$ cat config.mk
export PLATFORM = ihp-sg13g2
export DESIGN_NAME = regbank_arbiter
export DESIGN_NICKNAME = d
export VERILOG_FILES = /design/src/rtl/regbank_arbiter.sv
export SDC_FILE = /design/constraint.sdc
export NUM_CORES = 1
export LEC_CHECK = 0
export BUFFER_PORTS_ARGS = -buffer_cell sg13g2_buf_2
export CAP_MARGIN = 20
export CORE_AREA = 20 20 83 86
export DETAILED_ROUTE_END_ITERATION = 12
export DIE_AREA = 0 0 103 106
export GPL_TIMING_DRIVEN = 0
export HOLD_SLACK_MARGIN = 0.05
export PLACE_DENSITY = 0.84
export SETUP_SLACK_MARGIN = 0.5
export SLEW_MARGIN = 15
export SYNTH_ARGS = -nofsm -noshare
export SYNTH_HDL_FRONTEND = slang
export SYNTH_SLANG_ARGS = --single-unit
$ cat constraint.sdc
create_clock -name clk -period 1.8 [get_ports clk]
set_clock_uncertainty 0.1 [all_clocks]
set_input_delay 0.09 -clock clk [delete_from_list [all_inputs] [get_ports clk]]
set_output_delay 0.09 -clock clk [all_outputs]
set_load 0.01 [all_outputs]
$ cat src/rtl/regbank_arbiter.sv
// Two-port round-robin arbiter and sequencer for the single rw-muxed port of the
// 8x8 register bank. Supports lock-based atomic ownership and one-cycle read responses.
module regbank_arbiter #(
    parameter int DATA_W = 8,
    parameter int IDX_W  = 3
) (
    input  logic              clk,
    input  logic              rst,
    input  logic              p0_req_valid,
    output logic              p0_req_ready,
    input  logic              p0_req_we,
    input  logic [IDX_W-1:0]  p0_req_ri_a,
    input  logic [IDX_W-1:0]  p0_req_ri_b,
    input  logic [IDX_W-1:0]  p0_req_ri_d,
    input  logic [DATA_W-1:0] p0_req_d,
    input  logic              p0_req_lock,
    output logic              p0_rsp_valid,
    input  logic              p1_req_valid,
    output logic              p1_req_ready,
    input  logic              p1_req_we,
    input  logic [IDX_W-1:0]  p1_req_ri_a,
    input  logic [IDX_W-1:0]  p1_req_ri_b,
    input  logic [IDX_W-1:0]  p1_req_ri_d,
    input  logic [DATA_W-1:0] p1_req_d,
    input  logic              p1_req_lock,
    output logic              p1_rsp_valid,
    output logic [DATA_W-1:0] rsp_a,
    output logic [DATA_W-1:0] rsp_b,
    output logic              bank_rw,
    output logic [IDX_W-1:0]  bank_ri_a,
    output logic [IDX_W-1:0]  bank_ri_b,
    output logic [IDX_W-1:0]  bank_ri_d,
    output logic [DATA_W-1:0] bank_d,
    input  logic [DATA_W-1:0] bank_a,
    input  logic [DATA_W-1:0] bank_b,
    output logic [1:0]        dbg_owner
);

    // Handshake: a request transfers at the posedge where req_valid & req_ready are both 1;
    // ready is combinational from valid, owner and prio. rsp_valid pulses for one cycle with no backpressure.

    typedef enum logic [1:0] {
        OWN_NONE = 2'd0,
        OWN_P0   = 2'd1,
        OWN_P1   = 2'd2
    } owner_t;

    owner_t             owner_q, owner_d;
    logic               prio_q, prio_d;
    logic [IDX_W-1:0]   last_a_q, last_a_d;
    logic [IDX_W-1:0]   last_b_q, last_b_d;
    logic               rsp0_q, rsp1_q;
    logic               gnt0, gnt1;

    always_comb begin
        gnt0 = 1'b0;
        gnt1 = 1'b0;
        if (!rst) begin
            case (owner_q)
                OWN_P0: gnt0 = p0_req_valid;
                OWN_P1: gnt1 = p1_req_valid;
                default: begin
                    if (p0_req_valid && p1_req_valid) begin
                        gnt0 = !prio_q;
                        gnt1 = prio_q;
                    end else begin
                        gnt0 = p0_req_valid;
                        gnt1 = p1_req_valid;
                    end
                end
            endcase
        end
    end

    assign p0_req_ready = gnt0;
    assign p1_req_ready = gnt1;

    // Idle cycles repeat the last read so the bank outputs (and rsp_a/rsp_b) stay put.
    always_comb begin
        bank_rw   = 1'b0;
        bank_ri_a = last_a_q;
        bank_ri_b = last_b_q;
        bank_ri_d = '0;
        bank_d    = '0;
        owner_d   = owner_q;
        prio_d    = prio_q;
        last_a_d  = last_a_q;
        last_b_d  = last_b_q;
        if (gnt0) begin
            bank_rw   = p0_req_we;
            bank_ri_a = p0_req_ri_a;
            bank_ri_b = p0_req_ri_b;
            bank_ri_d = p0_req_ri_d;
            bank_d    = p0_req_d;
            prio_d    = 1'b1;
            owner_d   = p0_req_lock ? OWN_P0 : OWN_NONE;
            if (!p0_req_we) begin
                last_a_d = p0_req_ri_a;
                last_b_d = p0_req_ri_b;
            end
        end else if (gnt1) begin
            bank_rw   = p1_req_we;
            bank_ri_a = p1_req_ri_a;
            bank_ri_b = p1_req_ri_b;
            bank_ri_d = p1_req_ri_d;
            bank_d    = p1_req_d;
            prio_d    = 1'b0;
            owner_d   = p1_req_lock ? OWN_P1 : OWN_NONE;
            if (!p1_req_we) begin
                last_a_d = p1_req_ri_a;
                last_b_d = p1_req_ri_b;
            end
        end
    end

    always_ff @(posedge clk or posedge rst) begin
        if (rst) begin
            owner_q  <= OWN_NONE;
            prio_q   <= 1'b0;
            last_a_q <= '0;
            last_b_q <= '0;
            rsp0_q   <= 1'b0;
            rsp1_q   <= 1'b0;
        end else begin
            owner_q  <= owner_d;
            prio_q   <= prio_d;
            last_a_q <= last_a_d;
            last_b_q <= last_b_d;
            rsp0_q   <= gnt0 && !p0_req_we;
            rsp1_q   <= gnt1 && !p1_req_we;
        end
    end

    assign p0_rsp_valid = rsp0_q;
    assign p1_rsp_valid = rsp1_q;
    assign rsp_a        = bank_a;
    assign rsp_b        = bank_b;
    assign dbg_owner    = owner_q;

endmodule

==> impl_metrics.ini, run 1 <==
[power_and_ir_drop]
p_leak_uw = 0.0852
worst_ir_drop_vdd_v = 0.00321
seqPwrFrac = 0.430
p_comb_frac = 0.492
swShare = 0.293
p_sw_uw = 324
powerDensity_nw_per_um2 = 380
pwr-share-clk = 0.078
p_int_uw = 783

[yosys]
ys_seq_area_frac = 0.337
syn_area_sq_um = 1600
syn_inst = 122
postSynthAreaPerCell_sq_um = 13.1
synth_cell_types = 17
synth.ff_latch_count = 11
yosys_warnings = 1
synth_nets = 180

[worst_setup_path]
cpPeakStageDelay_ns = 0.21
worstPathRequired_ns = 1.61
criticalPathCategory = flop to primary output
slowest_stage = dfrbpq_2
critPathMostFrequentCell = buf_8
crit_arrival_ns = 1.22
worstReg2RegEnd = last_a_q[2]
cp_max_fo = 8
reg2reg_from = prio_q
r2r_setup_slack_ns = 0.49
critical_path.endpoint = bank_d[1]
cp-end-kind = primary output
path_cells = nand3_1 -> a21oi_1 -> nand2b_1 -> buf_8 -> inv_4 -> buf_8 -> buf_8 -> a22oi_1 -> inv_1 -> buf_2
ff2ff_path_depth = 8
crit_path_start = prio_q
start_kind = flop

[clock_tree]
cts_tree = done
clock-sinks = 11
numCtsBuffers = 3
clockRootBuffer = buf_2
cts_max_level = 1
cts_buffer_depth = 2
insertion_delay_ns = 0.16
clk_pin_slew_worst_paths_ns = 0.06

[drt]
wl_metal2_microns = 3990
wl_metal3_microns = 2720
wl_microns = 7160
first_pass_iters = 4
ant_nets = 0
wl_metal4_microns = 457
avgViaCountPerCell = 5.47
first_iter_violations = 125
wl_per_cell_microns = 30.6
drcViolationCount = 0
num_vias = 1279

[floorplan]
row_count = 16
start_util = 0.424
placeableCoreArea_sq_um = 3770
die_area_sq_um = 10900
num_io_pins = 98
dieHeight_microns = 106
tap_cells = 0
die_w_microns = 103

[timing]
rsz0062_at_grt = true
setup_viol = 0
report.final.slew_viol_count = 0
fmax_ghz = 0.707
finalCritPeriodShare = 0.786
slew_headroom = 0.919
tightest_slew_ns = 0.204
hold_viol = 0
fin_crit_ns = 1.41
drv_fanout = 0
fin_setup_tns_ns = 0

[global_routing]
grt_overflow = 0
first_global_vias = 1176
track_usage = 0.0774
grt_pass1_wl_microns = 8900
grt_max_degree = 9
antenna_found_initial = 0

[cells_and_area]
fin_util = 0.772
drive_above_1_share = 0.487
n_antenna_cell = 0
finish.instance_area_sq_um = 2910
fillers = 161
area_growth_pct = 82.2
nets = 293

[placement]
port_buffers = 81
gp_congestion = 0.573
dp_hpwl_microns = 4940
place_area_sq_um = 2390

[min_path]
hold_path.class = input pin to flop

[status]
run_status = completed

[flow_run]
cap_violations = 0
==> what timing repair did <==
item                       4_1_cts  5_1_grt
hold buffers                     3        0
hold endpoints to repair         3        0
gates resized for setup         26       20
setup buffers                    6       10
setup endpoints to repair       22       22
pin swaps                        9       18
==> area by class of cell <==
cell class / count / area (sq um) / area share
repair buffers: 108 / 1160 / 0.398
clock buffers: 3 / 27.2 / 0.00935
inverters: 19 / 109 / 0.0374
flip-flops and latches: 11 / 544 / 0.187
plain buffers: 24 / 288 / 0.0991
clock inverters: 1 / 5.44 / 0.00187
multi-input cells: 68 / 780 / 0.268
==> worst max-delay path, delay by kind of cell, from the launching register on <==
family	cells	cell delay, ns
compound gates	2	0.20
buf+inv	6	0.47
simple gates	2	0.19
flops	1	0.21
==> cell usage after synthesis, drive strengths merged <==
library cell / count / share of area
nand3: 1 / 0.0057
a21oi: 9 / 0.051
a22oi: 14 / 0.095
a21o: 2 / 0.016
nor2: 8 / 0.036
dfrbpq: 11 / 0.34
nand2: 7 / 0.032
o21ai: 9 / 0.051
and2: 2 / 0.011
nand2b: 3 / 0.017
buf: 24 / 0.13
mux2: 13 / 0.15
inv: 19 / 0.068
==> per-layer routing <==
| metal | global-route usage | part of all wire |
|---|---|---|
| Metal5 | 0 | 0 |
| Metal4 | 0 | 0.064 |
| Metal3 | 0.112 | 0.38 |
| Metal2 | 0.213 | 0.56 |
==> power by group through the flow <==
| stage | Combinational, uW | Sequential [uW] | Clock [uW] |
|---|---|---|---|
| after detailed placement | 392 | 478 | 0 |
| after global routing | 578 | 480 | 93.0 |
| after global placement | 378 | 474 | 0 |
| after floorplan | 220 | 472 | 0 |
| after CTS | 451 | 470 | 85.6 |
| final | 544 | 476 | 86.4 |
==> sequential cells by signal (all words and copies together) (netlist names) <==
name          count
dbg_owner         2
last_a_q          3
last_b_q          3
p0_rsp_valid      1
p1_rsp_valid      1
prio_q            1
==> how the worst min path moves through the flow <==
| stage | from | end | slack [ns] | cells past startpoint |
|---|---|---|---|---|
| floorplan | p0_req_we | p0_rsp_valid | 0.05 | 1 |
| global placement | p0_req_we | p0_rsp_valid | 0.13 | 2 |
| detailed placement | p0_req_we | p0_rsp_valid | 0.13 | 2 |
| CTS | p1_req_lock | dbg_owner[1] | 0.08 | 3 |
| global route | p1_req_lock | dbg_owner[1] | 0.1 | 3 |
| finish | p1_req_lock | dbg_owner[1] | 0.08 | 3 |
==> through the flow <==
stage	hold slack, ns	power, uW	cells	setup slack [ns]
after floorplan	0.0459	692	122	0.624
after global placement	0.128	852	203	0.490
after detailed placement	0.127	870	211	0.380
after CTS	0.0788	1010	224	0.481
after global routing	0.0989	1150	234	0.286
final	0.0794	1110	234	0.385
==> kinds of logic (layout without fill, tap and decap cells) <==
| kind of cell | after synthesis | count (layout) | share of synthesized area |
|---|---|---|---|
| AND/OR/NAND/NOR | 21 | 21 | 0.102 |
| flip-flops | 11 | 11 | 0.337 |
| multiplexers | 13 | 13 | 0.148 |
| AO/OA/AOI/OAI | 34 | 34 | 0.213 |
| buffers and inverters | 43 | 155 | 0.200 |
==> cells in the final DEF, fill, tap and decap left out, drive strengths merged <==
cell type	count
inv	20
a21o	2
dlygate4sd3	3
o21ai	9
mux2	13
a22oi	14
buf	132
and2	2
nand3	1
nand2b	3
a21oi	9
dfrbpq	11
nor2	8
nand2	7
Power figures use the tool's default switching activity.
==> run 2: changes to the inputs <==
--- a/config.mk
+++ b/config.mk
@@ -7,12 +7,12 @@
 export LEC_CHECK = 0
 export BUFFER_PORTS_ARGS = -buffer_cell sg13g2_buf_2
 export CAP_MARGIN = 20
-export CORE_AREA = 20 20 83 86
+export CORE_MARGIN = 20
+export CORE_UTILIZATION = 35
 export DETAILED_ROUTE_END_ITERATION = 12
-export DIE_AREA = 0 0 103 106
 export GPL_TIMING_DRIVEN = 0
 export HOLD_SLACK_MARGIN = 0.05
-export PLACE_DENSITY = 0.84
+export PLACE_DENSITY = 0.76
 export SETUP_SLACK_MARGIN = 0.5
 export SLEW_MARGIN = 15
 export SYNTH_ARGS = -nofsm -noshare
==> constraint.sdc (replaced) <==
create_clock -name clk -period 1.13 [get_ports clk]
set_clock_uncertainty 0.1 [all_clocks]
set_input_delay 0.0565 -clock clk [delete_from_list [all_inputs] [get_ports clk]]
set_output_delay 0.0565 -clock clk [all_outputs]
set_load 0.01 [all_outputs]
==> impl_metrics.ini, run 2 (synthesized netlist as in run 1, its figures left out) <==
[timing]
setup_slack_ns = -0.182
report.final.slew_viol_count = 0
drv_fanout = 0
setup_viol = 27
fmax_ghz = 0.762
slew_headroom = 0.913
rsz0062_at_grt = true
fin_crit_ns = 1.31
finalCritPeriodShare = 1.16
hold_viol = 0
tightest_slew_ns = 0.217
whs_ns = 0.00330

[drt]
wl_metal2_microns = 2960
ant_nets = 0
wl_per_cell_microns = 26.2
num_vias = 1157
wl_microns = 6180
avgViaCountPerCell = 4.90
wl_metal3_microns = 3190
wl_metal4_microns = 39
first_iter_violations = 55
first_pass_iters = 4
drcViolationCount = 0

[cells_and_area]
nets = 295
n_antenna_cell = 0
layout_common_cells = 86 x buf_2, 33 x buf_1, 17 x inv_1
area_growth_pct = 87.4
final_common_cell = buf_2
final_cells = 236
drive_above_1_share = 0.500
fin_util = 0.694

[floorplan]
dieHeight_microns = 108
placeableCoreArea_sq_um = 4320
num_io_pins = 98
tap_cells = 0
die_area_sq_um = 11600
row_count = 17
die_w_microns = 108
start_util = 0.370

[clock_tree]
clock-sinks = 11
cts_max_level = 1
clockRootBuffer = buf_2
insertion_delay_ns = 0.17
cts_buffer_depth = 2
clk_pin_slew_worst_paths_ns = 0.07
cts_tree = done
numCtsBuffers = 3

[global_routing]
track_usage = 0.0743
grt_max_degree = 9
grt_overflow = 0
grt_pass1_wl_microns = 9020
first_global_vias = 1270
antenna_found_initial = 0

[status]
violations = negative setup slack
run_status = finished with violations

[worst_setup_path]
r2r_setup_slack_ns = -0.18
path_cells = nand3_1 -> a21oi_2 -> nand2b_2 -> buf_8 -> buf_16 -> buf_16 -> a21oi_2 -> o21ai_1 -> buf_2
worstPathRequired_ns = 0.97
cpPeakStageDelay_ns = 0.22
ff2ff_path_depth = 9
worstReg2RegEnd = last_a_q[2]
crit_arrival_ns = 1.16
reg2reg_from = prio_q
cp-end-kind = primary output
critical_path.endpoint = bank_ri_a[2]
criticalPathCategory = flop to primary output
start_kind = flop
slowest_stage = dfrbpq_2
critPathBufInv = 4
crit_family = buffers and inverters
worstSetupPathDepth = 9
cp_max_fo = 8
crit_path_start = prio_q

[power_and_ir_drop]
p_leak_uw = 0.115
worst_ir_drop_vdd_v = 0.00132
powerDensity_nw_per_um2 = 586

[placement]
dp_slack_ns = -0.251
port_buffers = 81
gp_congestion = 0.657
dp_hpwl_microns = 4890
dp.cells = 211

[min_path]
hold_path.class = input pin to flop

[flow_run]
cap_violations = 0
-- run 2: cell types whose count changed in the layout (fill, tap and decap cells not counted), sizes merged --
cell and change:
buf +3, dlygate4sd3 -1
-- run 2: tightest hold or removal path: stages --
cell and delay [ns]:
buf_2 0.06, inv_1 0.04, and2_1 0.07
-- run 2: routing by layer --
| metal | up-vias | track usage | share of wire |
|---|---|---|---|
| Metal1 | 627 | - | - |
| Metal2 | 520 | 0.169 | 0.48 |
| Metal3 | 10 | 0.132 | 0.52 |
| Metal4 | 0 | 0 | 0.0063 |
| Metal5 | - | 0 | 0 |
-- run 2: worst min path at each step --
| stage | cells past startpoint | slack [ns] | from | endpoint |
|---|---|---|---|---|
| 2_1_floorplan | 1 | 0.01 | p0_req_we | p0_rsp_valid |
| 3_3_place_gp | 2 | 0.09 | p0_req_we | p0_rsp_valid |
| 3_5_place_dp | 2 | 0.1 | p0_req_we | p0_rsp_valid |
| 4_1_cts | 3 | -0.03 | p0_req_lock | dbg_owner[0] |
| 5_1_grt | 3 | 0.007 | p1_req_we | p1_rsp_valid |
| 6_report | 3 | 0.003 | p1_req_we | p1_rsp_valid |
-- run 2: what timing repair did --
action | 4_1_cts | 5_1_grt
hold buffers | 1 | 1
endpoints found under the hold margin | 4 | 3
setup buffers | 16 | 3
pin swaps | 26 | 8
resized for setup | 41 | 4
endpoints found under the setup margin | 33 | 34
-- run 2: area by class of cell --
type	count	area, sq um
Buffer	24	310
Clock buffer	3	27.2
Clock inverter	1	5.44
Fill cell	211	1320
Inverter	19	120
Multi-Input combinational cell	68	793
Sequential cell	11	544
Timing Repair Buffer	110	1200
-- run 2: power by group --
part	switching [uW]	internal [uW]	total, uW
Clock	80.8	55.7	137
Sequential	50.8	705	756
Combinational	353	510	863
-- run 2: per-stage QoR --
step / TNS [ns] / cell area (sq um) / total power [uW]
floorplan: 0 / 1630 / 1120
global placement: -0.317 / 2360 / 1380
detailed placement: -2.49 / 2420 / 1400
CTS: -3.09 / 2940 / 1730
global route: -6.20 / 3000 / 1840
finish: -4.16 / 3000 / 1760
==> run 3: changes to the inputs <==
--- a/config.mk
+++ b/config.mk
@@ -5,14 +5,15 @@
 export SDC_FILE = /design/constraint.sdc
 export NUM_CORES = 1
 export LEC_CHECK = 0
+export ABC_AREA = 1
 export BUFFER_PORTS_ARGS = -buffer_cell sg13g2_buf_2
 export CAP_MARGIN = 20
 export CORE_MARGIN = 20
-export CORE_UTILIZATION = 35
+export CORE_UTILIZATION = 37
 export DETAILED_ROUTE_END_ITERATION = 12
 export GPL_TIMING_DRIVEN = 0
 export HOLD_SLACK_MARGIN = 0.05
-export PLACE_DENSITY = 0.76
+export PLACE_DENSITY = 0.75
 export SETUP_SLACK_MARGIN = 0.5
 export SLEW_MARGIN = 15
 export SYNTH_ARGS = -nofsm -noshare
==> impl_metrics.ini, run 3 <==
[power_and_ir_drop]
p_leak_uw = 0.120
total_power_uw = 2050
worst_ir_drop_vdd_v = 0.00322
powerDensity_nw_per_um2 = 572

[worst_setup_path]
crit_arrival_ns = 1.33
worstPathRequired_ns = 0.97
cp-end-kind = primary output
criticalPathCategory = flop to primary output
start_kind = flop
ff2ff_path_depth = 13
cp_max_fo = 4

[global_routing]
antenna_found_initial = 0
first_global_vias = 1354
grt_pass1_wl_microns = 9300
grt_overflow = 0
grt_max_degree = 9
track_usage = 0.0689

[timing]
tightest_slew_ns = 0.235
finalCritPeriodShare = 1.31
report.final.slew_viol_count = 0
setup_viol = 31
hold_viol = 1
setup_slack_ns = -0.352
whs_ns = -0.0113
fmax_ghz = 0.675
rsz0062_at_grt = true
slew_headroom = 0.906
fin_crit_ns = 1.48
fin_setup_tns_ns = -7.27
drv_fanout = 0

[drt]
avgViaCountPerCell = 4.79
wl_metal4_microns = 170
wl_microns = 6920
wl_metal3_microns = 2930
num_vias = 1390
wl_metal2_microns = 3820
first_iter_violations = 64
drcViolationCount = 0
ant_nets = 0
wl_per_cell_microns = 23.8
first_pass_iters = 4

[yosys]
synth.ff_latch_count = 11
syn_inst = 160
yosys_warnings = 1
ys_seq_area_frac = 0.291
synth.top_cell.area_share = 0.291
ys_top_cells_by_count = 39 x nand2_1, 20 x inv_1, 17 x nand3_1, 16 x buf_1, 14 x o21ai_1
yosysMostFrequentCell = nand2_1
postSynthAreaPerCell_sq_um = 11.6
synth_area_leaders = dfrbpq_1 29%, nand2_1 15%, nand3_1 8.3%, o21ai_1 6.9%, buf_1 6.3%
synth_nets = 218
dominantRegCellSynth = dfrbpq_1
syn_area_sq_um = 1850
yosysTopAreaCell = dfrbpq_1
synth_cell_types = 20

[cells_and_area]
fin_util = 0.745
drive_above_1_share = 0.503
regArea_sq_um = 543
area_growth_pct = 93.1
layout_common_cells = 83 x buf_2, 37 x buf_1, 36 x nand2_1
fillers = 222
n_antenna_cell = 0
final_common_cell = buf_2
multi_input_area_sq_um = 945
nets = 349

[floorplan]
die_area_sq_um = 12300
placeableCoreArea_sq_um = 4800
row_count = 18
die_w_microns = 111
num_io_pins = 98
start_util = 0.386
dieHeight_microns = 111
tap_cells = 0

[placement]
dp_slack_ns = -0.527
port_buffers = 81
gp_congestion = 0.580
dp_hpwl_microns = 4920

[flow_run]
cap_violations = 0

[clock_tree]
clk_pin_slew_worst_paths_ns = 0.05
cts_tree = done
clockRootBuffer = buf_4
insertion_delay_ns = 0.17
cts_buffer_depth = 2
cts_max_level = 1
clock-sinks = 11
numCtsBuffers = 3

[min_path]
hold_path.class = input pin to flop
whs_path_depth = 3

[status]
run_status = finished with violations
violations = negative hold slack, negative setup slack
[run 3: cell count changes after synthesis, sizes merged, moves of 2 or more]
cell	previous run	this run
nand3	1	17
inv	19	21
a22oi	14	0
o21ai	9	14
a21o	2	0
a21oi	9	6
nand2	7	49
nand2b	3	1
nor2	8	2
mux2	13	0
nor2b	0	12
[run 3: final timing paths]
check                                   from            to  slack, ns
worst max register to register  dbg_owner[0]        prio_q      -0.26
worst min register to register   last_b_q[2]   last_b_q[2]       0.21
max in group asynchronous                rst   last_b_q[1]       0.51
min in group asynchronous                rst  p1_rsp_valid       0.12
worst min-delay path             p1_req_lock  dbg_owner[1]      -0.01
worst max-delay path            dbg_owner[0]  bank_ri_a[2]      -0.35
[run 3: cells by family after synthesis]
family,after synthesis,share of synthesized area
and+or+nand+nor,84,0.398
buffers and inverters,45,0.214
AOI/OAI and AO/OA,20,0.0979
DFF,11,0.291
[run 3: critical path: stages (launching register included)]
cell and delay, ns:
dfrbpq_2 0.20, buf_1 0.07, nand2_1 0.06, nand2_1 0.08, nor2_2 0.11, buf_1 0.09, buf_1 0.07, buf_1 0.06
buf_1 0.06, buf_1 0.07, a21oi_1 0.06, nand2_1 0.04, nor2b_2 0.10, buf_2 0.08
[run 3: where the power goes]
group | total, uW | internal (uW) | switching (uW)
Combinational | 1120 | 673 | 443
Clock | 189 | 100 | 88.1
Sequential | 743 | 698 | 44.6
[run 3: area by class of cell]
type | instances | share of cell area
clock buffers | 3 | 0.0122
clock inverters | 1 | 0.00152
inverters | 21 | 0.0375
multi-input cells | 104 | 0.264
plain buffers | 24 | 0.0796
flip-flops and latches | 11 | 0.152
repair buffers | 126 | 0.453
[run 3: per-stage QoR]
stage	cells	hold slack (ns)	cell area, sq um
floorplan	160	0.0558	1890
finish	290	-0.0113	3580
global route	290	-0.00473	3580
detailed placement	248	0.133	2670
CTS	284	-0.0442	3240
global placement	241	0.133	2620
[run 3: per-layer routing]
metal   track usage  vias to the layer above  part of all wire
Metal1            -                      752                 -
Metal2        0.175                      608              0.55
Metal3        0.106                       30              0.42
Metal4      0.00435                        0             0.025
Metal5            0                        -                 0
[run 3: repair_timing]
action | 4_1_cts | 5_1_grt
endpoints found under the hold margin | 4 | 3
setup buffers | 32 | 5
resized for setup | 35 | 26
pin swaps | 9 | 4
setup endpoints to repair | 32 | 33
